This design was run with modified .lib files in place of the original ASAP7 PDK's. Gate delays, capacitances and power were changed (see the excerpt below), so these are not the results of the original ASAP7. The PDK's .lef, .gds and wire RC files are unchanged.

### config.mk
export PLATFORM = asap7
export DESIGN_NAME = data_mem_if_flat
export DESIGN_NICKNAME = d
export VERILOG_FILES = /design/src/rtl/data_mem_if_if.sv /design/src/rtl/data_mem_if.sv /design/src/flat_wrapper.sv
export SDC_FILE = /design/constraint.sdc
export NUM_CORES = 1
export LEC_CHECK = 0
export ABC_AREA = 1
export ABC_CLOCK_PERIOD_IN_PS = 120
export BC_NLDM_LIB_FILES = /design/modified/asap7sc7p5t_AO_RVT_FF_nldm_211120.lib /design/modified/asap7sc7p5t_INVBUF_RVT_FF_nldm_220122.lib /design/modified/asap7sc7p5t_OA_RVT_FF_nldm_211120.lib /design/modified/asap7sc7p5t_SIMPLE_RVT_FF_nldm_211120.lib /design/modified/asap7sc7p5t_SEQ_RVT_FF_nldm_220123.lib
export BUFFER_PORTS_ARGS = -buffer_cell BUFx2_ASAP7_75t_R
export CORE_MARGIN = 1.2
export CORE_UTILIZATION = 30
export CORNER = BC
export CTS_CLUSTER_SIZE = 28
export DETAILED_ROUTE_END_ITERATION = 10
export PLACE_DENSITY = 0.52
export SETUP_SLACK_MARGIN = 2.0
export SYNTH_ARGS = -nofsm -noshare
export SYNTH_HDL_FRONTEND = slang
export SYNTH_SLANG_ARGS = --single-unit
### constraint.sdc
# times in ps, capacitances in fF
create_clock -name clk -period 120 [get_ports clk]
set_clock_uncertainty 10 [all_clocks]
set_input_delay 12 -clock clk [delete_from_list [all_inputs] [get_ports clk]]
set_output_delay 12 -clock clk [all_outputs]
set_load 3 [all_outputs]
### src/rtl/data_mem_if_if.sv
// Word-wide data bus between the core's memory interface and a memory slave.
// The master issues single-beat accesses; the slave answers with ready and read data.
interface data_mem_if_if;
    logic        bus_valid;
    logic        bus_we;
    logic [31:0] bus_addr;
    logic [31:0] bus_wdata;
    logic [3:0]  bus_be;
    logic        bus_ready;
    logic [31:0] bus_rdata;

    modport master (
        output bus_valid,
        output bus_we,
        output bus_addr,
        output bus_wdata,
        output bus_be,
        input  bus_ready,
        input  bus_rdata
    );

    modport slave (
        input  bus_valid,
        input  bus_we,
        input  bus_addr,
        input  bus_wdata,
        input  bus_be,
        output bus_ready,
        output bus_rdata
    );
endinterface

### src/rtl/data_mem_if.sv
// Core data-memory interface: turns load/store requests into single-beat word
// bus accesses with byte lanes, misalignment detection and a bus timeout.
module data_mem_if #(
    parameter int unsigned TIMEOUT = 16
) (
    input  logic          clk,
    input  logic          reset,
    input  logic          req_valid,
    input  logic          req_we,
    input  logic [31:0]   req_addr,
    input  logic [31:0]   req_wdata,
    input  logic [1:0]    req_size,
    output logic          stall,
    output logic [31:0]   rdata,
    output logic          misalign_err,
    output logic          bus_err,
    data_mem_if_if.master mem
);
    localparam int unsigned      CNT_W    = (TIMEOUT > 1) ? $clog2(TIMEOUT) : 1;
    localparam logic [CNT_W-1:0] CNT_LAST = CNT_W'(TIMEOUT - 1);

    typedef enum logic [1:0] {
        IDLE = 2'd0,
        BUS  = 2'd1,
        DONE = 2'd2,
        ERR  = 2'd3
    } state_t;

    state_t           state, state_d;
    logic [CNT_W-1:0] cnt, cnt_d;
    logic [31:0]      rdata_d;
    logic             misalign_err_d, bus_err_d;

    logic             valid_q, valid_d;
    logic             we_q, we_d;
    logic [31:0]      addr_q, addr_d;
    logic [31:0]      wdata_q, wdata_d;
    logic [3:0]       be_q, be_d;

    logic             misaligned;
    logic [3:0]       lane_be;
    logic [31:0]      lane_wdata;

    // Size decode: alignment check, byte-lane enables and lane-replicated store data
    always_comb begin
        misaligned = 1'b0;
        lane_be    = 4'b0000;
        lane_wdata = req_wdata;
        case (req_size)
            2'b00: begin
                lane_be    = 4'b0001 << req_addr[1:0];
                lane_wdata = {4{req_wdata[7:0]}};
            end
            2'b01: begin
                misaligned = req_addr[0];
                lane_be    = req_addr[1] ? 4'b1100 : 4'b0011;
                lane_wdata = {2{req_wdata[15:0]}};
            end
            2'b10: begin
                misaligned = (req_addr[1:0] != 2'b00);
                lane_be    = 4'b1111;
            end
            default: begin
                misaligned = 1'b1;
            end
        endcase
    end

    // Next-state and next-output logic
    always_comb begin
        state_d        = state;
        cnt_d          = cnt;
        rdata_d        = rdata;
        misalign_err_d = 1'b0;
        bus_err_d      = 1'b0;
        valid_d        = valid_q;
        we_d           = we_q;
        addr_d         = addr_q;
        wdata_d        = wdata_q;
        be_d           = be_q;

        case (state)
            IDLE: begin
                if (req_valid) begin
                    if (misaligned) begin
                        state_d        = ERR;
                        misalign_err_d = 1'b1;
                    end else begin
                        state_d = BUS;
                        valid_d = 1'b1;
                        we_d    = req_we;
                        addr_d  = {req_addr[31:2], 2'b00};
                        be_d    = lane_be;
                        wdata_d = lane_wdata;
                        cnt_d   = '0;
                    end
                end
            end
            BUS: begin
                // A ready in the final wait cycle still completes the access cleanly
                if (mem.bus_ready) begin
                    state_d = DONE;
                    valid_d = 1'b0;
                    if (!we_q) begin
                        rdata_d = mem.bus_rdata;
                    end
                end else if (cnt == CNT_LAST) begin
                    state_d   = DONE;
                    valid_d   = 1'b0;
                    bus_err_d = 1'b1;
                    rdata_d   = '0;
                end else begin
                    cnt_d = cnt + CNT_W'(1);
                end
            end
            DONE: begin
                state_d = IDLE;
            end
            ERR: begin
                state_d = IDLE;
            end
            default: begin
                state_d = IDLE;
                valid_d = 1'b0;
            end
        endcase
    end

    // State and output registers; reset overrides every transition
    always_ff @(posedge clk) begin
        if (reset) begin
            state        <= IDLE;
            cnt          <= '0;
            rdata        <= '0;
            misalign_err <= 1'b0;
            bus_err      <= 1'b0;
            valid_q      <= 1'b0;
            we_q         <= 1'b0;
            addr_q       <= '0;
            wdata_q      <= '0;
            be_q         <= '0;
        end else begin
            state        <= state_d;
            cnt          <= cnt_d;
            rdata        <= rdata_d;
            misalign_err <= misalign_err_d;
            bus_err      <= bus_err_d;
            valid_q      <= valid_d;
            we_q         <= we_d;
            addr_q       <= addr_d;
            wdata_q      <= wdata_d;
            be_q         <= be_d;
        end
    end

    // The core is released in the single-cycle completion states
    assign stall = req_valid && (state != DONE) && (state != ERR);

    assign mem.bus_valid = valid_q;
    assign mem.bus_we    = we_q;
    assign mem.bus_addr  = addr_q;
    assign mem.bus_wdata = wdata_q;
    assign mem.bus_be    = be_q;
endmodule

### src/flat_wrapper.sv
// flat-port wrapper written by rule: the top's interface ports become plain ports
module data_mem_if_flat 
#(
    parameter int unsigned TIMEOUT = 16
)
  (clk, reset, req_valid, req_we, req_addr, req_wdata, req_size, stall, rdata, misalign_err, bus_err, mem_bus_valid, mem_bus_we, mem_bus_addr, mem_bus_wdata, mem_bus_be, mem_bus_ready, mem_bus_rdata);
  data_mem_if_if mem_i ();
  input  logic clk;
  input  logic reset;
  input  logic req_valid;
  input  logic req_we;
  input  logic [31:0] req_addr;
  input  logic [31:0] req_wdata;
  input  logic [1:0] req_size;
  output logic stall;
  output logic [31:0] rdata;
  output logic misalign_err;
  output logic bus_err;
  output wire logic [$bits(mem_i.bus_valid)-1:0] mem_bus_valid;
  output wire logic [$bits(mem_i.bus_we)-1:0] mem_bus_we;
  output wire logic [$bits(mem_i.bus_addr)-1:0] mem_bus_addr;
  output wire logic [$bits(mem_i.bus_wdata)-1:0] mem_bus_wdata;
  output wire logic [$bits(mem_i.bus_be)-1:0] mem_bus_be;
  input wire logic [$bits(mem_i.bus_ready)-1:0] mem_bus_ready;
  input wire logic [$bits(mem_i.bus_rdata)-1:0] mem_bus_rdata;
  assign mem_bus_valid = mem_i.bus_valid;
  assign mem_bus_we = mem_i.bus_we;
  assign mem_bus_addr = mem_i.bus_addr;
  assign mem_bus_wdata = mem_i.bus_wdata;
  assign mem_bus_be = mem_i.bus_be;
  assign mem_i.bus_ready = mem_bus_ready;
  assign mem_i.bus_rdata = mem_bus_rdata;
  data_mem_if #(.TIMEOUT(TIMEOUT)) u_core (.clk(clk), .reset(reset), .req_valid(req_valid), .req_we(req_we), .req_addr(req_addr), .req_wdata(req_wdata), .req_size(req_size), .stall(stall), .rdata(rdata), .misalign_err(misalign_err), .bus_err(bus_err), .mem(mem_i));
endmodule
### asap7_excerpts/config.mk
# Some lines of asap7/config.mk
# A value set with ?= is a default, which the design's own settings replace.
export DONT_USE_CELLS          = *x1p*_ASAP7* *xp*_ASAP7*
export DONT_USE_CELLS          += SDF* ICG*
export IO_PLACER_H             ?= M4
export IO_PLACER_V             ?= M5
export PLACE_DENSITY ?= 0.60
export MIN_ROUTING_LAYER       ?= M2
export MIN_CLK_ROUTING_LAYER   ?= M4
export MAX_ROUTING_LAYER       ?= M7
### asap7_excerpts/tech.lef
# Some lines of asap7/lef/asap7_tech_1x_201209.lef
LAYER M2
  TYPE ROUTING ;
  DIRECTION HORIZONTAL ;
  WIDTH 0.018 ;
  PITCH 0.045 0.036 ;
END M2
LAYER M3
  TYPE ROUTING ;
  DIRECTION VERTICAL ;
  PITCH 0.036 ;
  WIDTH 0.018 ;
END M3
LAYER M4
  TYPE ROUTING ;
  DIRECTION HORIZONTAL ;
  PITCH 0.048 ;
  WIDTH 0.024 ;
END M4
LAYER M5
  TYPE ROUTING ;
  DIRECTION VERTICAL ;
  PITCH 0.048 ;
  WIDTH 0.024 ;
END M5
LAYER M6
  TYPE ROUTING ;
  DIRECTION HORIZONTAL ;
  PITCH 0.064 ;
  WIDTH 0.032 ;
END M6
LAYER M7
  TYPE ROUTING ;
  DIRECTION VERTICAL ;
  PITCH 0.064 ;
  WIDTH 0.032 ;
  TYPE ROUTING ;
  DIRECTION VERTICAL ;
END M7
# Some lines of asap7/lef/asap7sc7p5t_28_R_1x_220121a.lef
SITE asap7sc7p5t
  CLASS CORE ;
  SIZE 0.054 BY 0.270 ;
END asap7sc7p5t
### asap7_excerpts/setRC.tcl
# Some lines of asap7/setRC.tcl
# kohm/um and fF/um, for estimates until the routed wires are extracted.
set_layer_rc -layer M2 -resistance 4.62311E-02 -capacitance 1.84542E-01
set_layer_rc -layer M3 -resistance 3.63251E-02 -capacitance 1.53955E-01
set_layer_rc -layer M4 -resistance 2.03083E-02 -capacitance 1.89434E-01
set_layer_rc -layer M5 -resistance 1.93005E-02 -capacitance 1.71593E-01
set_layer_rc -layer M6 -resistance 1.18619E-02 -capacitance 1.76146E-01
set_layer_rc -layer M7 -resistance 1.25311E-02 -capacitance 1.47030E-01
set_wire_rc -signal -resistance 3.23151E-02 -capacitance 1.73323E-01
set_wire_rc -clock -resistance 5.13971E-02 -capacitance 1.44549E-01
### asap7_excerpts/modified/cells.lib
/* modified .lib: these are not the original PDK's values */
/* An excerpt, not the whole library; the values are the modified ones that the flow read. Cells:
   for some kinds of gate, the type with the most total area after synthesis of run 1. It also
   covers part of the worst setup path after layout of run 1. Delay tables are given for some arcs
   of that path, cut to the rows and columns near its slews and loads. Further tables are examples,
   with their first few index points only. All files have the units and conditions of the first.
   Everything else is left out. */
/* /design/modified/asap7sc7p5t_AO_RVT_FF_nldm_211120.lib (modified) */
library (asap7sc7p5t_AO_RVT_FF_nldm_211120) {
  delay_model : table_lookup;
  capacitive_load_unit (1,ff);
  leakage_power_unit : "1pW";
  time_unit : "1ps";
  voltage_unit : "1V";
  nom_voltage : 0.77;
  lu_table_template (delay_template_7x7_x1) {
    variable_1 : input_net_transition;
    variable_2 : total_output_net_capacitance;
  }
  power_lut_template (power_template_7x7_x1) {
    variable_1 : input_transition_time;
    variable_2 : total_output_net_capacitance;
  }
  cell (AOI21x1_ASAP7_75t_R) {
    area : 0.11664;
    leakage_power () {
      value : 176.128;
    }
    pin (Y) {
      direction : output;
      function : "(!A1 * !B) + (!A2 * !B)";
      timing () {
        related_pin : "A2";
        timing_sense : negative_unate;
        timing_type : combinational;
        cell_rise (delay_template_7x7_x1) {
          index_1 ("5, 10");
          index_2 ("0.36, 0.72, 1.44");
          values ( \
            "5.42761, 6.21228, 7.73911", \
            "6.36775, 7.19588, 8.7435" \
          );
        }
      }
      internal_power () {
        related_pin : "B";
        when : "(!A1 * !A2)";
        rise_power (power_template_7x7_x1) {
          index_1 ("5, 10, 20");
          index_2 ("0.36, 0.72, 1.44");
          values ( \
            "0.467712, 0.474598, 0.481755", \
            "0.459841, 0.463661, 0.4704", \
            "0.465954, 0.46732, 0.469773" \
          );
        }
      }
    }
    pin (A1) {
      direction : input;
      capacitance : 1.30178;
      rise_capacitance : 1.28444;
      fall_capacitance : 1.30178;
    }
    pin (A2) {
      direction : input;
      capacitance : 1.14426;
      rise_capacitance : 1.14328;
      fall_capacitance : 1.14426;
    }
    pin (B) {
      direction : input;
      capacitance : 1.3037;
      rise_capacitance : 1.3037;
      fall_capacitance : 1.30109;
    }
  }
}
/* /design/modified/asap7sc7p5t_INVBUF_RVT_FF_nldm_220122.lib (modified) */
library (asap7sc7p5t_INVBUF_RVT_FF_nldm_211120) {
  lu_table_template (delay_template_7x7_x1) {
    variable_1 : input_net_transition;
    variable_2 : total_output_net_capacitance;
  }
  cell (BUFx2_ASAP7_75t_R) {
    area : 0.0729;
    leakage_power () {
      value : 103.505;
    }
    pin (Y) {
      direction : output;
      function : "A";
    }
    pin (A) {
      direction : input;
      capacitance : 0.600124;
      rise_capacitance : 0.600124;
      fall_capacitance : 0.599774;
    }
  }
  cell (BUFx6f_ASAP7_75t_R) {
    area : 0.1458;
    pin (Y) {
      direction : output;
      function : "A";
      timing () {
        related_pin : "A";
        timing_sense : positive_unate;
        timing_type : combinational;
        cell_fall (delay_template_7x7_x1) {
          index_1 ("10, 20, 40");
          index_2 ("2.88, 5.76");
          values ( \
            "9.89017, 11.0882", \
            "12.166, 13.3827", \
            "15.4325, 16.7166" \
          );
        }
      }
    }
    pin (A) {
      direction : input;
      capacitance : 1.38649;
      rise_capacitance : 1.38649;
      fall_capacitance : 1.3828;
    }
  }
  cell (INVx1_ASAP7_75t_R) {
    area : 0.04374;
    leakage_power () {
      value : 67.1894;
    }
    pin (Y) {
      direction : output;
      function : "!A";
    }
    pin (A) {
      direction : input;
      capacitance : 0.724739;
      rise_capacitance : 0.724699;
      fall_capacitance : 0.724739;
    }
  }
  cell (INVx2_ASAP7_75t_R) {
    area : 0.05832;
    pin (Y) {
      direction : output;
      function : "!A";
      timing () {
        related_pin : "A";
        timing_sense : negative_unate;
        timing_type : combinational;
        cell_rise (delay_template_7x7_x1) {
          index_1 ("5, 10");
          index_2 ("1.44, 2.88, 5.76");
          values ( \
            "3.8151, 5.33139, 8.34881", \
            "4.89641, 6.65283, 9.61771" \
          );
        }
      }
    }
    pin (A) {
      direction : input;
      capacitance : 1.39968;
      rise_capacitance : 1.39866;
      fall_capacitance : 1.39968;
    }
  }
}
/* /design/modified/asap7sc7p5t_OA_RVT_FF_nldm_211120.lib (modified) */
library (asap7sc7p5t_OA_RVT_FF_nldm_211120) {
  lu_table_template (delay_template_7x7_x1) {
    variable_1 : input_net_transition;
    variable_2 : total_output_net_capacitance;
  }
  cell (OAI21x1_ASAP7_75t_R) {
    area : 0.11664;
    leakage_power () {
      value : 182.233;
    }
    pin (Y) {
      direction : output;
      function : "(!A1 * !A2) + (!B)";
      timing () {
        related_pin : "A1";
        timing_sense : negative_unate;
        timing_type : combinational;
        cell_rise (delay_template_7x7_x1) {
          index_1 ("5, 10");
          index_2 ("0.72, 1.44");
          values ( \
            "5.26063, 6.58263", \
            "6.29937, 7.60063" \
          );
        }
      }
    }
    pin (A1) {
      direction : input;
      capacitance : 1.38792;
      rise_capacitance : 1.38792;
      fall_capacitance : 1.37191;
    }
    pin (A2) {
      direction : input;
      capacitance : 1.20839;
      rise_capacitance : 1.20692;
      fall_capacitance : 1.20839;
    }
    pin (B) {
      direction : input;
      capacitance : 1.54436;
      rise_capacitance : 1.54366;
      fall_capacitance : 1.54436;
    }
  }
}
/* /design/modified/asap7sc7p5t_SIMPLE_RVT_FF_nldm_211120.lib (modified) */
library (asap7sc7p5t_SIMPLE_RVT_FF_nldm_250407) {
  lu_table_template (delay_template_7x7) {
    variable_1 : input_net_transition;
    variable_2 : total_output_net_capacitance;
  }
  power_lut_template (power_template_7x7) {
    variable_1 : input_transition_time;
    variable_2 : total_output_net_capacitance;
  }
  cell (AND4x1_ASAP7_75t_R) {
    area : 0.10206;
    cell_leakage_power : 82.7546;
    leakage_power () {
      value : 82.7546;
    }
    pin (Y) {
      direction : output;
      function : "(A * B * C * D)";
      timing () {
        related_pin : "A";
        timing_sense : positive_unate;
        timing_type : combinational;
        cell_rise (delay_template_7x7) {
          index_1 ("5, 10, 20");
          index_2 ("0.72, 1.44");
          values ( \
            "16.9405, 19.5084", \
            "17.9708, 20.5376", \
            "20.277, 22.8321" \
          );
        }
      }
    }
    pin (A) {
      direction : input;
      capacitance : 0.697045;
      rise_capacitance : 0.695771;
      fall_capacitance : 0.697045;
    }
    pin (B) {
      direction : input;
      capacitance : 0.650691;
      rise_capacitance : 0.650691;
      fall_capacitance : 0.639515;
    }
    pin (C) {
      direction : input;
      capacitance : 0.648838;
      rise_capacitance : 0.648838;
      fall_capacitance : 0.63667;
    }
    pin (D) {
      direction : input;
      capacitance : 0.667859;
      rise_capacitance : 0.667859;
      fall_capacitance : 0.654919;
    }
  }
  cell (NAND2x1_ASAP7_75t_R) {
    area : 0.08748;
    cell_leakage_power : 110.264;
    leakage_power () {
      value : 110.264;
    }
    pin (Y) {
      direction : output;
      function : "(!A) + (!B)";
      internal_power () {
        related_pin : "B";
        rise_power (power_template_7x7) {
          index_1 ("5, 10, 20");
          index_2 ("0.72, 1.44");
          values ( \
            "0.303021, 0.3313", \
            "0.276373, 0.300908", \
            "0.266952, 0.28163" \
          );
        }
      }
    }
    pin (A) {
      direction : input;
      capacitance : 0.927923;
      rise_capacitance : 0.927923;
      fall_capacitance : 0.898967;
    }
    pin (B) {
      direction : input;
      capacitance : 0.929273;
      rise_capacitance : 0.927888;
      fall_capacitance : 0.929273;
    }
  }
  cell (NAND2x2_ASAP7_75t_R) {
    area : 0.1458;
    pin (Y) {
      direction : output;
      function : "(!A) + (!B)";
      timing () {
        related_pin : "A";
        timing_sense : negative_unate;
        timing_type : combinational;
        cell_fall (delay_template_7x7) {
          index_1 ("10, 20, 40");
          index_2 ("1.44, 2.88");
          values ( \
            "3.23602, 4.0786", \
            "3.77751, 4.75035", \
            "4.42236, 5.66235" \
          );
        }
      }
    }
    pin (A) {
      direction : input;
      capacitance : 1.80522;
      rise_capacitance : 1.80522;
      fall_capacitance : 1.75112;
    }
    pin (B) {
      direction : input;
      capacitance : 1.91071;
      rise_capacitance : 1.90744;
      fall_capacitance : 1.91071;
    }
  }
  cell (NAND3x1_ASAP7_75t_R) {
    area : 0.16038;
    pin (Y) {
      direction : output;
      function : "(!A) + (!B) + (!C)";
      timing () {
        related_pin : "A";
        timing_sense : negative_unate;
        timing_type : combinational;
        cell_fall (delay_template_7x7) {
          index_1 ("5, 10");
          index_2 ("1.44, 2.88, 5.76");
          values ( \
            "3.43441, 4.88904, 7.74355", \
            "4.13062, 5.59495, 8.46295" \
          );
        }
      }
    }
    pin (A) {
      direction : input;
      capacitance : 1.22178;
      rise_capacitance : 1.21799;
      fall_capacitance : 1.22178;
    }
    pin (B) {
      direction : input;
      capacitance : 1.18849;
      rise_capacitance : 1.18849;
      fall_capacitance : 1.14989;
    }
    pin (C) {
      direction : input;
      capacitance : 1.14673;
      rise_capacitance : 1.14673;
      fall_capacitance : 1.10399;
    }
  }
  cell (NOR2x1_ASAP7_75t_R) {
    area : 0.08748;
    cell_leakage_power : 100.003;
    leakage_power () {
      value : 100.003;
    }
    pin (Y) {
      direction : output;
      function : "(!A * !B)";
      timing () {
        related_pin : "A";
        timing_sense : negative_unate;
        timing_type : combinational;
        cell_rise (delay_template_7x7) {
          index_1 ("5, 10");
          index_2 ("0.72, 1.44, 2.88");
          values ( \
            "5.28561, 6.75721, 9.63547", \
            "6.23502, 7.75359, 10.6463" \
          );
        }
      }
    }
    pin (A) {
      direction : input;
      capacitance : 1.04586;
      rise_capacitance : 1.01064;
      fall_capacitance : 1.04586;
    }
    pin (B) {
      direction : input;
      capacitance : 1.06002;
      rise_capacitance : 1.06002;
      fall_capacitance : 1.05814;
    }
  }
  cell (OR4x1_ASAP7_75t_R) {
    area : 0.10206;
    cell_leakage_power : 135.897;
    leakage_power () {
      value : 135.897;
    }
    pin (Y) {
      direction : output;
      function : "(A) + (B) + (C) + (D)";
      timing () {
        related_pin : "A";
        timing_sense : positive_unate;
        timing_type : combinational;
        cell_rise (delay_template_7x7) {
          index_1 ("5, 10, 20");
          index_2 ("0.72, 1.44");
          values ( \
            "5.6387, 6.80294", \
            "6.44437, 7.61001", \
            "7.55496, 8.74384" \
          );
        }
      }
    }
    pin (A) {
      direction : input;
      capacitance : 0.624084;
      rise_capacitance : 0.624084;
      fall_capacitance : 0.622611;
    }
    pin (B) {
      direction : input;
      capacitance : 0.582963;
      rise_capacitance : 0.572037;
      fall_capacitance : 0.582963;
    }
    pin (C) {
      direction : input;
      capacitance : 0.581717;
      rise_capacitance : 0.569683;
      fall_capacitance : 0.581717;
    }
    pin (D) {
      direction : input;
      capacitance : 0.598921;
      rise_capacitance : 0.585836;
      fall_capacitance : 0.598921;
    }
  }
  cell (TIELOx1_ASAP7_75t_R) {
    area : 0.04374;
    cell_leakage_power : 3.13937;
    leakage_power () {
      value : 3.13937;
    }
    pin (L) {
      direction : output;
      function : "0";
    }
  }
  cell (XNOR2x2_ASAP7_75t_R) {
    area : 0.16038;
    cell_leakage_power : 192.956;
    leakage_power () {
      value : 192.956;
    }
    pin (Y) {
      direction : output;
      function : "(A * B) + (!A * !B)";
      timing () {
        related_pin : "A";
        timing_sense : non_unate;
        timing_type : combinational;
        cell_rise (delay_template_7x7) {
          index_1 ("5, 10, 20");
          index_2 ("1.44, 2.88");
          values ( \
            "10.1603, 11.2713", \
            "10.7264, 11.8401", \
            "11.7173, 12.8296" \
          );
        }
      }
    }
    pin (A) {
      direction : input;
      capacitance : 1.16882;
      rise_capacitance : 1.1619;
      fall_capacitance : 1.16882;
    }
    pin (B) {
      direction : input;
      capacitance : 1.09549;
      rise_capacitance : 1.09549;
      fall_capacitance : 0.991674;
    }
  }
}
/* /design/modified/asap7sc7p5t_SEQ_RVT_FF_nldm_220123.lib (modified) */
library (asap7sc7p5t_SEQ_RVT_FF_nldm_220123) {
  lu_table_template (delay_template_7x7) {
    variable_1 : input_net_transition;
    variable_2 : total_output_net_capacitance;
  }
  power_lut_template (passive_power_template_7x1) {
    variable_1 : input_transition_time;
  }
  cell (DFFHQNx1_ASAP7_75t_R) {
    area : 0.2916;
    leakage_power () {
      value : 256.187;
    }
    pin (QN) {
      direction : output;
      function : "IQN";
    }
    pin (CLK) {
      direction : input;
      capacitance : 0.574211;
      rise_capacitance : 0.569194;
      fall_capacitance : 0.574211;
      internal_power () {
        when : "(!D * !QN)";
        fall_power (passive_power_template_7x1) {
          index_1 ("5, 10, 20");
          values ( \
            "0.635046, 0.62992, 0.625358" \
          );
        }
      }
    }
    pin (D) {
      direction : input;
      capacitance : 0.683485;
      rise_capacitance : 0.683485;
      fall_capacitance : 0.681182;
    }
    ff (IQN,IQNN) {
      clocked_on : "CLK";
      next_state : "!D";
    }
  }
  cell (DFFHQNx2_ASAP7_75t_R) {
    area : 0.30618;
    pin (QN) {
      direction : output;
      function : "IQN";
      timing () {
        related_pin : "CLK";
        timing_sense : non_unate;
        timing_type : rising_edge;
        cell_rise (delay_template_7x7) {
          index_1 ("20, 40");
          index_2 ("1.44, 2.88, 5.76");
          values ( \
            "40.0446, 43.5883, 49.2368", \
            "43.4997, 47.0499, 52.6978" \
          );
        }
      }
    }
    pin (CLK) {
      direction : input;
      capacitance : 0.574155;
      rise_capacitance : 0.569156;
      fall_capacitance : 0.574155;
    }
    pin (D) {
      direction : input;
      capacitance : 0.683708;
      rise_capacitance : 0.683708;
      fall_capacitance : 0.681375;
    }
    ff (IQN,IQNN) {
      clocked_on : "CLK";
      next_state : "!D";
    }
  }
}
# results with the modified .lib
* Use of the excerpt's cells after synthesis of run 1
** Cells by type
- DFFHQNx1 :: number 108, area 31.493 sq um
- NAND2x1 :: number 262, area 22.920 sq um
- NAND3x1 :: number 79, area 12.670 sq um
- AOI21x1 :: number 68, area 7.932 sq um
- INVx1 :: number 171, area 7.480 sq um
- BUFx2 :: number 34, area 2.479 sq um
- OAI21x1 :: number 15, area 1.750 sq um
- NOR2x1 :: number 8, area 0.700 sq um
- BUFx6f :: number 4, area 0.583 sq um
- INVx2 :: number 3, area 0.175 sq um
- XNOR2x2 :: number 1, area 0.160 sq um
- AND4x1 :: number 1, area 0.102 sq um
- OR4x1 :: number 1, area 0.102 sq um
- TIELOx1 :: number 1, area 0.044 sq um
- other types (7) :: number 22, area 2.172 sq um
- all cells :: number 778, area 90.760 sq um

* Slew, load and delay along the final worst setup path of run 1
Loads are pin plus wire capacitance. Wire resistance can move a delay away from a plain table lookup.
** Start of the path
- Kind :: register to register
- Clock arrival at the launching flip-flop :: 38.5 ps
** Arcs
- DFFHQNx2 :: arc CLK to QN, edge in and out rise to rise, wire delay to the input 0.0 ps, input transition 21.3 ps, load 1.73 fF, cell delay 40.9 ps
- BUFx3 :: arc A to Y, edge in and out rise to rise, wire delay to the input 0.1 ps, input transition 14.7 ps, load 2.78 fF, cell delay 11.7 ps
- NAND3x1 :: arc A to Y, edge in and out rise to fall, wire delay to the input 0.2 ps, input transition 6.8 ps, load 2.21 fF, cell delay 4.4 ps
- INVx2 :: arc A to Y, edge in and out fall to rise, wire delay to the input 0.2 ps, input transition 8.5 ps, load 3.83 fF, cell delay 7.0 ps
- NAND3x2 :: arc C to Y, edge in and out rise to fall, wire delay to the input 0.5 ps, input transition 10.9 ps, load 9.51 fF, cell delay 7.8 ps
- BUFx6f :: arc A to Y, edge in and out fall to fall, wire delay to the input 0.8 ps, input transition 16.1 ps, load 4.24 fF, cell delay 11.7 ps
- INVx6 :: arc A to Y, edge in and out fall to rise, wire delay to the input 0.3 ps, input transition 5.6 ps, load 7.88 fF, cell delay 5.0 ps
- BUFx12f :: arc A to Y, edge in and out rise to rise, wire delay to the input 1.1 ps, input transition 8.8 ps, load 17.03 fF, cell delay 9.6 ps
- NAND2x2 :: arc A to Y, edge in and out rise to fall, wire delay to the input 5.8 ps, input transition 21.0 ps, load 1.43 fF, cell delay 3.8 ps
- AOI21x1 :: arc A2 to Y, edge in and out fall to rise, wire delay to the input 0.2 ps, input transition 4.1 ps, load 1.15 fF, cell delay 6.9 ps
** End of the path
- Arrival time :: 156.6 ps
- Required time :: 140.9 ps
- Path slack :: -15.8 ps

# results with the modified .lib
==> results.tsv, run 1 <==
metric	value	unit
critical path fanouts, max	8	
synth warn	1	
Slew @ Worst Pin	46.71	ps
Hold/Removal Path Class	in -> reg	
Synth cell types	21	
setup ws final	-15.78	ps
Mapped Cells	778	
CTS H-tree lvls	3	
DRC viols	0	
Ant. Diodes	0	
gr ovfl total	0	
RD Place Congestion	0.5375	
Synth area leaders	DFFHQNx1 35%, NAND2x1 25%, NAND3x1 14%	
CP top delay family	buffers and inverters	
Final nets	1642	
Worst-Skew Late Latency	39	ps
final hold vios	0	
DPL Wire Length	1651	µm
drt pass-1 iters	4	
Synth area leader	DFFHQNx1	
syn avg cell area	0.1167	µm²
number of buffer and inverter stages on the critical path	5	
routed wire length per instance	1.629	µm
biggest cell delay along the critical path	41	ps
Seq/Total Area, Yosys	34.70	%
crit start category	flip-flop	
Slew headroom	85.40	%
Initial Utilization	30.78	%
crit path time final	135.8	ps
max-cap violations	0	
fin cells	1670	
WP data arrival	157	ps
CTS tree	done	
clock sink count	108	
Slew Viols, Final	0	
Num CTS Buffers	9	
Rows	63	
share of the synthesized area in the top cell type	34.70	%
mapped cell area	90.76	µm²
DR vias/cell	5.412	
DR iter-0 viols	108	
Worst path slowest cell	DFFHQNx2	
setup violators final	113	
Worst EP required	141	ps
worst slack on hold paths	0.3354	ps
Setup CP Type	reg -> reg	
Fillers	1426	
final period utilization	113.1	%
register bit total from synthesis	108	
remaining antenna violation count	0	
RSZ-0062 raised after global routing	true	
# port buffers	205	
Worst setup EP type	flip-flop	
largest net degree at the start of global routing	33	
Worst-path clk slew	21	ps
Final Cell Area	167.4	µm²
CP Cell Sequence	BUFx3 -> NAND3x1 -> INVx2 -> NAND3x2 -> BUFx6f -> INVx6 -> BUFx12f -> NAND2x2 -> AOI21x1	
CTS Buffer Depth	2	
failing checks	setup timing	
Pwr per Cell Area	22670	nW/µm²
Total GRT Usage	7.561	%
Die Span X	19.79	µm
Placed Area	112.5	µm²
Chip Height	19.79	µm
core area	294.9	µm²
static leakage	0.1772	µW
outcome	complete, but fails checks	
CTS root buffer	BUFx4	
num ports	208	
Max Freq	7.365	GHz
share of layout cells above drive strength 1	61.20	%
Max IR drop VDD	6.460	mV
post-layout util	56.78	%
placed cells	1109	
drt total wl	2720	µm
vias in the first global route	8209	
first-pass GRT wire length	3837	µm
full die area	391.8	µm²
Via Count	9038	
Layout area overhead	84.47	%
-- final timing paths --
check / cells past startpoint / endpoint / slack (ps) / startpoint
min: 8 / u_core.state[1] / 0.3 / req_addr[1]
max: 9 / u_core.mem.bus_wdata[30] / -16 / u_core.state[1]
max reg2reg: 9 / u_core.mem.bus_wdata[30] / -16 / u_core.state[1]
min reg2reg: 3 / u_core.rdata[18] / 26 / u_core.rdata[18]
-- logic make-up (layout without fill, tap and decap cells) --
family	Yosys count	count (layout)	share of synthesized area (%)
and+or+nand+nor	355	356	40.88
buffers and inverters	221	985	12.66
DFF	108	108	34.70
AOI/OAI and AO/OA	92	92	11.53
other	1	2	0.04819
xor gates and xnor gates	1	1	0.1767
-- through the flow --
step | setup TNS, ps | setup WS (ps) | total power (µW)
after floorplan | -348.5 | -6.561 | 2008
after global placement | -122.9 | -3.367 | 2266
after detailed placement | -167.6 | -4.674 | 2266
after CTS | -1037 | -14.84 | 3566
after global routing | -1847 | -21.58 | 3910
final | -1146 | -15.78 | 3796
-- placed cells by master, fill, tap and decap left out, types with 2 or more instances in the layout --
cell type,n
NOR2x2,2
BUFx12f,16
BUFx3,221
CKINVDCx6p67,2
NAND2x1,144
NAND3x2,2
NOR2x1,7
INVx2,8
AOI21x1,68
BUFx2,516
OAI21x1,15
BUFx6f,39
BUFx4,9
DFFHQNx1,107
TIELOx1,2
AO21x1,9
NAND2x2,118
INVx4,2
INVx1,166
INVx5,2
NAND3x1,79
-- layer usage --
layer	up-vias	track usage [%]	routed length [µm]
M1	3811	-	-
M5	0	2.216	110
M6	0	0	0
M4	110	3.534	248
M3	414	15.71	1397
M2	4703	15.32	964
M7	-	0	0
-- flip-flops by register name (all words and copies together), names as in the netlist --
register and flops:
u_core.mem.bus_valid 1, u_core.mem.bus_we 1, u_core.bus_err 1, u_core.rdata 32
u_core.mem.bus_addr 30, u_core.mem.bus_be 4, u_core.misalign_err 1, u_core.cnt 4
u_core.mem.bus_wdata 32, u_core.state 2
-- cell type report --
type                       count  area (µm²)  share of cell area, %
multi-input combinational    449       54.97                  32.83
clock inverter                 7       1.341                 0.8012
clock buffer                   9      0.9185                 0.5486
sequential                   108       31.51                  18.82
tap                          126       3.674                  2.195
inverter                     175       7.859                  4.694
tie                            2     0.08748                0.05225
timing repair inverter         1      0.1166                0.06967
timing repair buffer         793       66.95                  39.99
-- worst register-to-register path: stages, from the launching register on --
cell and delay, ps:
DFFHQNx2 41, BUFx3 12, NAND3x1 5, INVx2 7, NAND3x2 8, BUFx6f 13
INVx6 5, BUFx12f 11, NAND2x2 10, AOI21x1 7
-- report_power, final --
| group | switching [µW] | internal, µW | leakage, µW |
|---|---|---|---|
| Sequential | 31.5 | 1270 | 0.0302 |
| Clock | 590 | 270 | 0.00196 |
| Combinational | 707 | 929 | 0.145 |
-- synthesized netlist by cell type (all sizes together) --
| cell | number |
|---|---|
| AND2 | 1 |
| TIELO | 1 |
| OR2 | 1 |
| NOR2 | 9 |
| OR4 | 1 |
| BUF | 46 |
| OAI21 | 15 |
| DFFHQN | 108 |
| NAND3 | 80 |
| AOI21 | 68 |
| AO21 | 9 |
| INV | 175 |
| XNOR2 | 1 |
| AND4 | 1 |
| NAND2 | 262 |
-- what timing repair did --
action                                 CTS  global route
setup endpoints to repair              180           211
setup buffers                           70            46
gates resized for setup                205            70
pin swaps                               72            88
endpoints found under the hold margin  108           108
gates cloned                            14             1
hold buffers                           243           172
No activity file was read; power rests on OpenSTA's default activity.
==> run 2, diff against run 1 <==
--- a/config.mk
+++ b/config.mk
@@ -12,10 +12,11 @@
 export CORE_MARGIN = 1.2
 export CORE_UTILIZATION = 30
 export CORNER = BC
+export CTS_BUF_LIST = BUFx16f_ASAP7_75t_R
 export CTS_CLUSTER_SIZE = 28
 export DETAILED_ROUTE_END_ITERATION = 10
 export PLACE_DENSITY = 0.52
-export SETUP_SLACK_MARGIN = 2.0
+export SETUP_SLACK_MARGIN = 50.0
 export SYNTH_ARGS = -nofsm -noshare
 export SYNTH_HDL_FRONTEND = slang
 export SYNTH_SLANG_ARGS = --single-unit
# results with the modified .lib
==> results.tsv, run 2 (synthesis results as in run 1) <==
metric	value	unit	change
outcome	complete, but fails checks		
failing checks	setup timing		
Placed Area	112.9	µm²	+0.32%
Slew @ Worst Pin	41.43	ps	-5.283 ps
DPL Wire Length	1637	µm	-0.84%
drt pass-1 iters	4		unchanged
internal power	2951	µW	+20%
Final Cell Area	155.8	µm²	-6.9%
Initial Utilization	30.78	%	unchanged
remaining antenna violation count	0		unchanged
Die Span X	19.79	µm	unchanged
vias in the first global route	8165		-0.54%
Worst setup EP type	flip-flop		
CTS H-tree lvls	3		unchanged
static leakage	0.1667	µW	-5.9%
DR vias/cell	5.352		-1.1%
most frequent cells in the layout	349 x BUFx2, 240 x BUFx3, 170 x NAND2x1, 168 x INVx1, 107 x DFFHQNx1		
num ports	208		unchanged
Worst path slowest cell	DFFHQNx2		
Chip Height	19.79	µm	unchanged
CP Cell Sequence	NAND3x1 -> INVx2 -> NAND3x2 -> BUFx6f -> INVx6 -> BUFx12f -> NAND2x1 -> AOI21x1		
Clock Power Share	35.4	%	+13 points
final hold vios	0		unchanged
Pwr per Cell Area	27550	nW/µm²	+22%
drt total wl	2457	µm	-9.7%
Worst EP required	135	ps	-6 ps
gr ovfl total	0		unchanged
Setup CP Type	reg -> reg		
# port buffers	205		unchanged
Worst-Skew Late Latency	29	ps	-9 ps
RD Place Congestion	0.5301		-1.4%
Max IR drop VDD	15.25	mV	+140%
Final nets	1482		-9.7%
Slew headroom	87.05	%	+1.7 points
Total GRT Usage	7.593	%	+0.032 points
WP data arrival	141	ps	-15 ps
DR iter-0 viols	80		-26%
setup total negative slack	-279.7	ps	+866.2 ps
Layout area overhead	71.65	%	
clock sink count	108		unchanged
full die area	391.8	µm²	unchanged
critical path fanouts, max	6		-2
Ant. Diodes	0		unchanged
CTS root buffer	BUFx16f		
setup violators final	87		-23%
crit path time final	126.7	ps	-9.082 ps
CTS Buffer Depth	2		unchanged
NetSw	1341	µW	+0.99%
max-cap violations	0		unchanged
Placement Setup Slack	-5.955	ps	-1.281 ps
Hold/Removal Path Class	in -> reg		
Rows	63		unchanged
biggest cell delay along the critical path	42	ps	about the same
commonest non-fill, non-tap cell in the layout	BUFx2		
sw frac	31.25	%	-3.7 points
Reg power frac	30.7	%	-3.6 points
RSZ-0062 raised after global routing	true		
Num CTS Buffers	9		unchanged
routed wire length per instance	1.627	µm	about the same
Slew Viols, Final	0		unchanged
core area	294.9	µm²	unchanged
Worst-path clk slew	11	ps	-10 ps
DRC viols	0		unchanged
largest net degree at the start of global routing	33		unchanged
crit start category	flip-flop		
first-pass GRT wire length	3832	µm	-0.13%
setup ws final	-6.696	ps	+9.082 ps
final period utilization	105.6	%	-7.6 points
CTS tree	done		
Max Freq	7.893	GHz	+7.2%
Via Count	8082		-11%
share of layout cells above drive strength 1	54.77	%	-6.4 points
combinational group share of total power	33.9	%	-9.2 points
[run 2: through the flow]
stage / instances / hold slack (ps) / utilization (%) / power, µW
after floorplan: 779 / 2.171 / - / 2009
after global placement: 1115 / 10.99 / 38.28 / 2268
after detailed placement: 1115 / 11.05 / 38.28 / 2267
after CTS: 1479 / -0.2921 / 51.52 / 4271
after global routing: 1510 / 0.2465 / 52.84 / 4405
final: 1510 / 1.033 / 52.84 / 4293
[run 2: layout make-up]
type,count,area (µm²)
Sequential cell,108,31.51
Timing Repair inverter,1,0.1166
Timing Repair Buffer,634,55.07
Tap cell,126,3.674
Clock buffer,9,2.887
Tie cell,2,0.08748
Inverter,175,7.873
Clock inverter,7,1.152
Fill cell,1511,139.1
Multi-Input combinational cell,448,53.42
[run 2: final timing paths]
kind	startpoint	end	slack, ps	depth (start not counted)
worst max-delay path	u_core.state[1]	u_core.mem.bus_wdata[6]	-7	8
worst min-delay path	mem_bus_rdata[6]	u_core.rdata[6]	1	7
worst max register to register	u_core.state[1]	u_core.mem.bus_wdata[6]	-7	8
worst min register to register	u_core.rdata[15]	u_core.rdata[15]	25	3
[run 2: timing repair]
action | 4_1_cts | 5_1_grt
setup buffers | 92 | 29
endpoints found under the hold margin | 104 | 1
pin swaps | 46 | 34
resized for setup | 221 | 19
hold buffers | 246 | 1
cloned | 10 | 1
endpoints found under the setup margin | 211 | 211
[run 2: routing by layer]
| metal | share of wire, % | GRT usage [%] | routed length [µm] | vias to the layer above |
|---|---|---|---|---|
| M3 | 48 | 15.63 | 1187 | 324 |
| M7 | 0 | 0 | 0 | - |
| M4 | 8.9 | 3.464 | 219 | 100 |
| M2 | 38 | 15.66 | 929 | 4170 |
| M6 | 0 | 0 | 0 | 0 |
| M1 | - | - | - | 3488 |
| M5 | 4.9 | 2.195 | 121 | 0 |
[run 2: critical path, delay by kind of cell (launching register included)]
family / cells / cell delay (ps)
flip-flops: 1 / 42
AO/OA/AOI/OAI: 1 / 5
buffers and inverters: 4 / 38
AND/OR/NAND/NOR: 3 / 21
[run 2: power by group through the flow]
stage	combinational, µW	clock [µW]	sequential [µW]
4_1_cts	1410	1540	1320
3_3_place_gp	911	0	1360
2_1_floorplan	654	0	1360
3_5_place_dp	910	0	1360
5_1_grt	1510	1570	1320
6_report	1460	1520	1320
==> run 3, diff against run 2 <==
--- a/config.mk
+++ b/config.mk
@@ -6,7 +6,7 @@
 export NUM_CORES = 1
 export LEC_CHECK = 0
 export ABC_AREA = 1
-export ABC_CLOCK_PERIOD_IN_PS = 120
+export ABC_CLOCK_PERIOD_IN_PS = 140
 export BC_NLDM_LIB_FILES = /design/modified/asap7sc7p5t_AO_RVT_FF_nldm_211120.lib /design/modified/asap7sc7p5t_INVBUF_RVT_FF_nldm_220122.lib /design/modified/asap7sc7p5t_OA_RVT_FF_nldm_211120.lib /design/modified/asap7sc7p5t_SIMPLE_RVT_FF_nldm_211120.lib /design/modified/asap7sc7p5t_SEQ_RVT_FF_nldm_220123.lib
 export BUFFER_PORTS_ARGS = -buffer_cell BUFx2_ASAP7_75t_R
 export CORE_MARGIN = 1.2
@@ -15,7 +15,8 @@
 export CTS_BUF_LIST = BUFx16f_ASAP7_75t_R
 export CTS_CLUSTER_SIZE = 28
 export DETAILED_ROUTE_END_ITERATION = 10
-export PLACE_DENSITY = 0.52
+export PLACE_DENSITY = 0.5
+export RECOVER_POWER = 25
 export SETUP_SLACK_MARGIN = 50.0
 export SYNTH_ARGS = -nofsm -noshare
 export SYNTH_HDL_FRONTEND = slang
==> constraint.sdc (replaced) <==
# times in ps, capacitances in fF
create_clock -name clk -period 140 [get_ports clk]
set_clock_uncertainty 10 [all_clocks]
set_input_delay 14 -clock clk [delete_from_list [all_inputs] [get_ports clk]]
set_output_delay 14 -clock clk [all_outputs]
set_load 3 [all_outputs]
# results with the modified .lib
==> results.tsv, run 3 (synthesis results as in run 1) <==
metric	value	unit	change
fin cells	1519		+0.60%
Hold/Removal Path Class	in -> reg		
Fillers	1474		-2.4%
Worst-Skew Late Latency	30	ps	about the same
DR iter-0 viols	100		+25%
largest net degree at the start of global routing	70		+110%
outcome	complete, no violations		
WP data arrival	139	ps	-3 ps
# port buffers	205		unchanged
full die area	391.8	µm²	unchanged
Slew headroom	71.48	%	-16 points
DR vias/cell	5.419		+1.2%
Worst-path clk slew	13	ps	about the same
static leakage	0.1779	µW	+6.7%
min-delay src	req_wdata[3]		
Reg-to-Reg End	u_core.mem.bus_addr[22]		
Ant. Diodes	0		unchanged
critical path fanouts, max	5		-1
drt total wl	2579	µm	+5.0%
commonest non-fill, non-tap cell in the layout	BUFx2		
RD Place Congestion	0.5289		-0.23%
routed wire length per instance	1.698	µm	+4.3%
register area	31.51	µm²	unchanged
r2r setup slk	10	ps	+17 ps
DRC viols	0		unchanged
CTS H-tree lvls	3		unchanged
Max Freq	7.712	GHz	-2.3%
CTS root buffer	BUFx16f		
drt pass-1 iters	4		unchanged
clock sink count	108		unchanged
vias in the first global route	8259		+1.2%
CTS tree	done		
max-cap violations	0		unchanged
Final nets	1491		+0.61%
Hold Crit Depth	6		-1
DPL Wire Length	1588	µm	-3.0%
Worst setup EP type	flip-flop		
Layout area overhead	79.54	%	
share of layout cells above drive strength 1	58.08	%	+3.3 points
Die Span X	19.79	µm	unchanged
Total GRT Usage	7.923	%	+0.33 points
num ports	208		unchanged
Initial Utilization	30.78	%	unchanged
worst hold endpoint	u_core.mem.bus_wdata[11]		
Pwr per Cell Area	23490	nW/µm²	-15%
Setup CP Type	reg -> reg		
Final Cell Area	162.9	µm²	+4.6%
setup total negative slack	0	ps	+279.7 ps
final hold vios	0		unchanged
most frequent cells in the layout	389 x BUFx2, 198 x BUFx3, 169 x INVx1, 155 x NAND2x1		
Placed Area	110.4	µm²	-2.2%
CTS Buffer Depth	2		unchanged
PnR Total Power	3828	µW	-11%
Max IR drop VDD	13.67	mV	-10%
worst r2r path cells	8		unchanged
Num CTS Buffers	9		unchanged
Slew @ Worst Pin	91.26	ps	+49.83 ps
placed cells	1089		-2.3%
RSZ-0062 raised after global routing	true		
multi-input combinational cell area	58.13	µm²	+8.8%
setup violators final	0		-100%
crit path time final	129.7	ps	+2.969 ps
FF-to-FF Start	u_core.state[1]		
final period utilization	92.62	%	-13 points
Slew Viols, Final	0		unchanged
core area	294.9	µm²	unchanged
remaining antenna violation count	0		unchanged
first-pass GRT wire length	3992	µm	+4.2%
Worst EP required	149	ps	+14 ps
Rows	63		unchanged
Via Count	8231		+1.8%
crit start category	flip-flop		
gr ovfl total	0		unchanged
Chip Height	19.79	µm	unchanged
-- run 3: cell type report --
class	instances	share of cell area, %
Clock buffer	9	1.772
Clock inverter	7	0.8321
Inverter	175	4.805
Multi-Input combinational cell	449	35.67
Sequential cell	108	19.34
Tap cell	126	2.255
Tie cell	2	0.05369
Timing Repair Buffer	643	35.27
-- run 3: how the worst max path moves through the flow --
stage	start	end	slack, ps	depth (start not counted)
after floorplan	u_core.state[1]	u_core.mem.bus_be[2]	13	8
after global placement	u_core.state[0]	u_core.cnt[0]	9	8
after detailed placement	u_core.state[0]	u_core.cnt[0]	7	8
after CTS	u_core.state[1]	stall	10	4
after global routing	u_core.state[0]	u_core.mem.bus_wdata[30]	6	8
final	u_core.state[1]	u_core.mem.bus_addr[22]	10	8
-- run 3: metrics by stage --
stage	hold WS, ps	setup WS [ps]	util (%)
detailed placement	13.20	6.971	37.44
global placement	13.05	8.614	37.44
global route	0.8751	5.712	55.26
finish	1.430	10.34	55.26
floorplan	4.171	13.47	-
CTS	0.1339	9.888	52.71
-- run 3: power breakdown --
group | switching, µW | internal (µW)
sequential | 26.5 | 1100
combinational | 613 | 755
clock | 588 | 746
total | 1230 | 2600
-- run 3: critical path, cell delays in order, from the launching register on --
cell	delay [ps]
DFFHQNx2	41
NAND3x1	8
INVx2	6
NAND3x2	11
BUFx6f	13
BUFx6f	9
BUFx12f	9
NAND2x2	3
AOI21x1	5
-- run 3: per-layer routing --
metal	routed length (µm)	track usage, %
M5	113	2.341
M2	968	16.17
M4	215	3.215
M7	0	0
M6	0	0
M3	1281	16.74
-- run 3: repair_timing --
item	CTS	global route
setup endpoints to repair	211	211
setup buffers	104	43
pin swaps	47	100
gates resized for setup	266	61
gates cloned	18	4
hold buffers	245	0
endpoints found under the hold margin	107	0
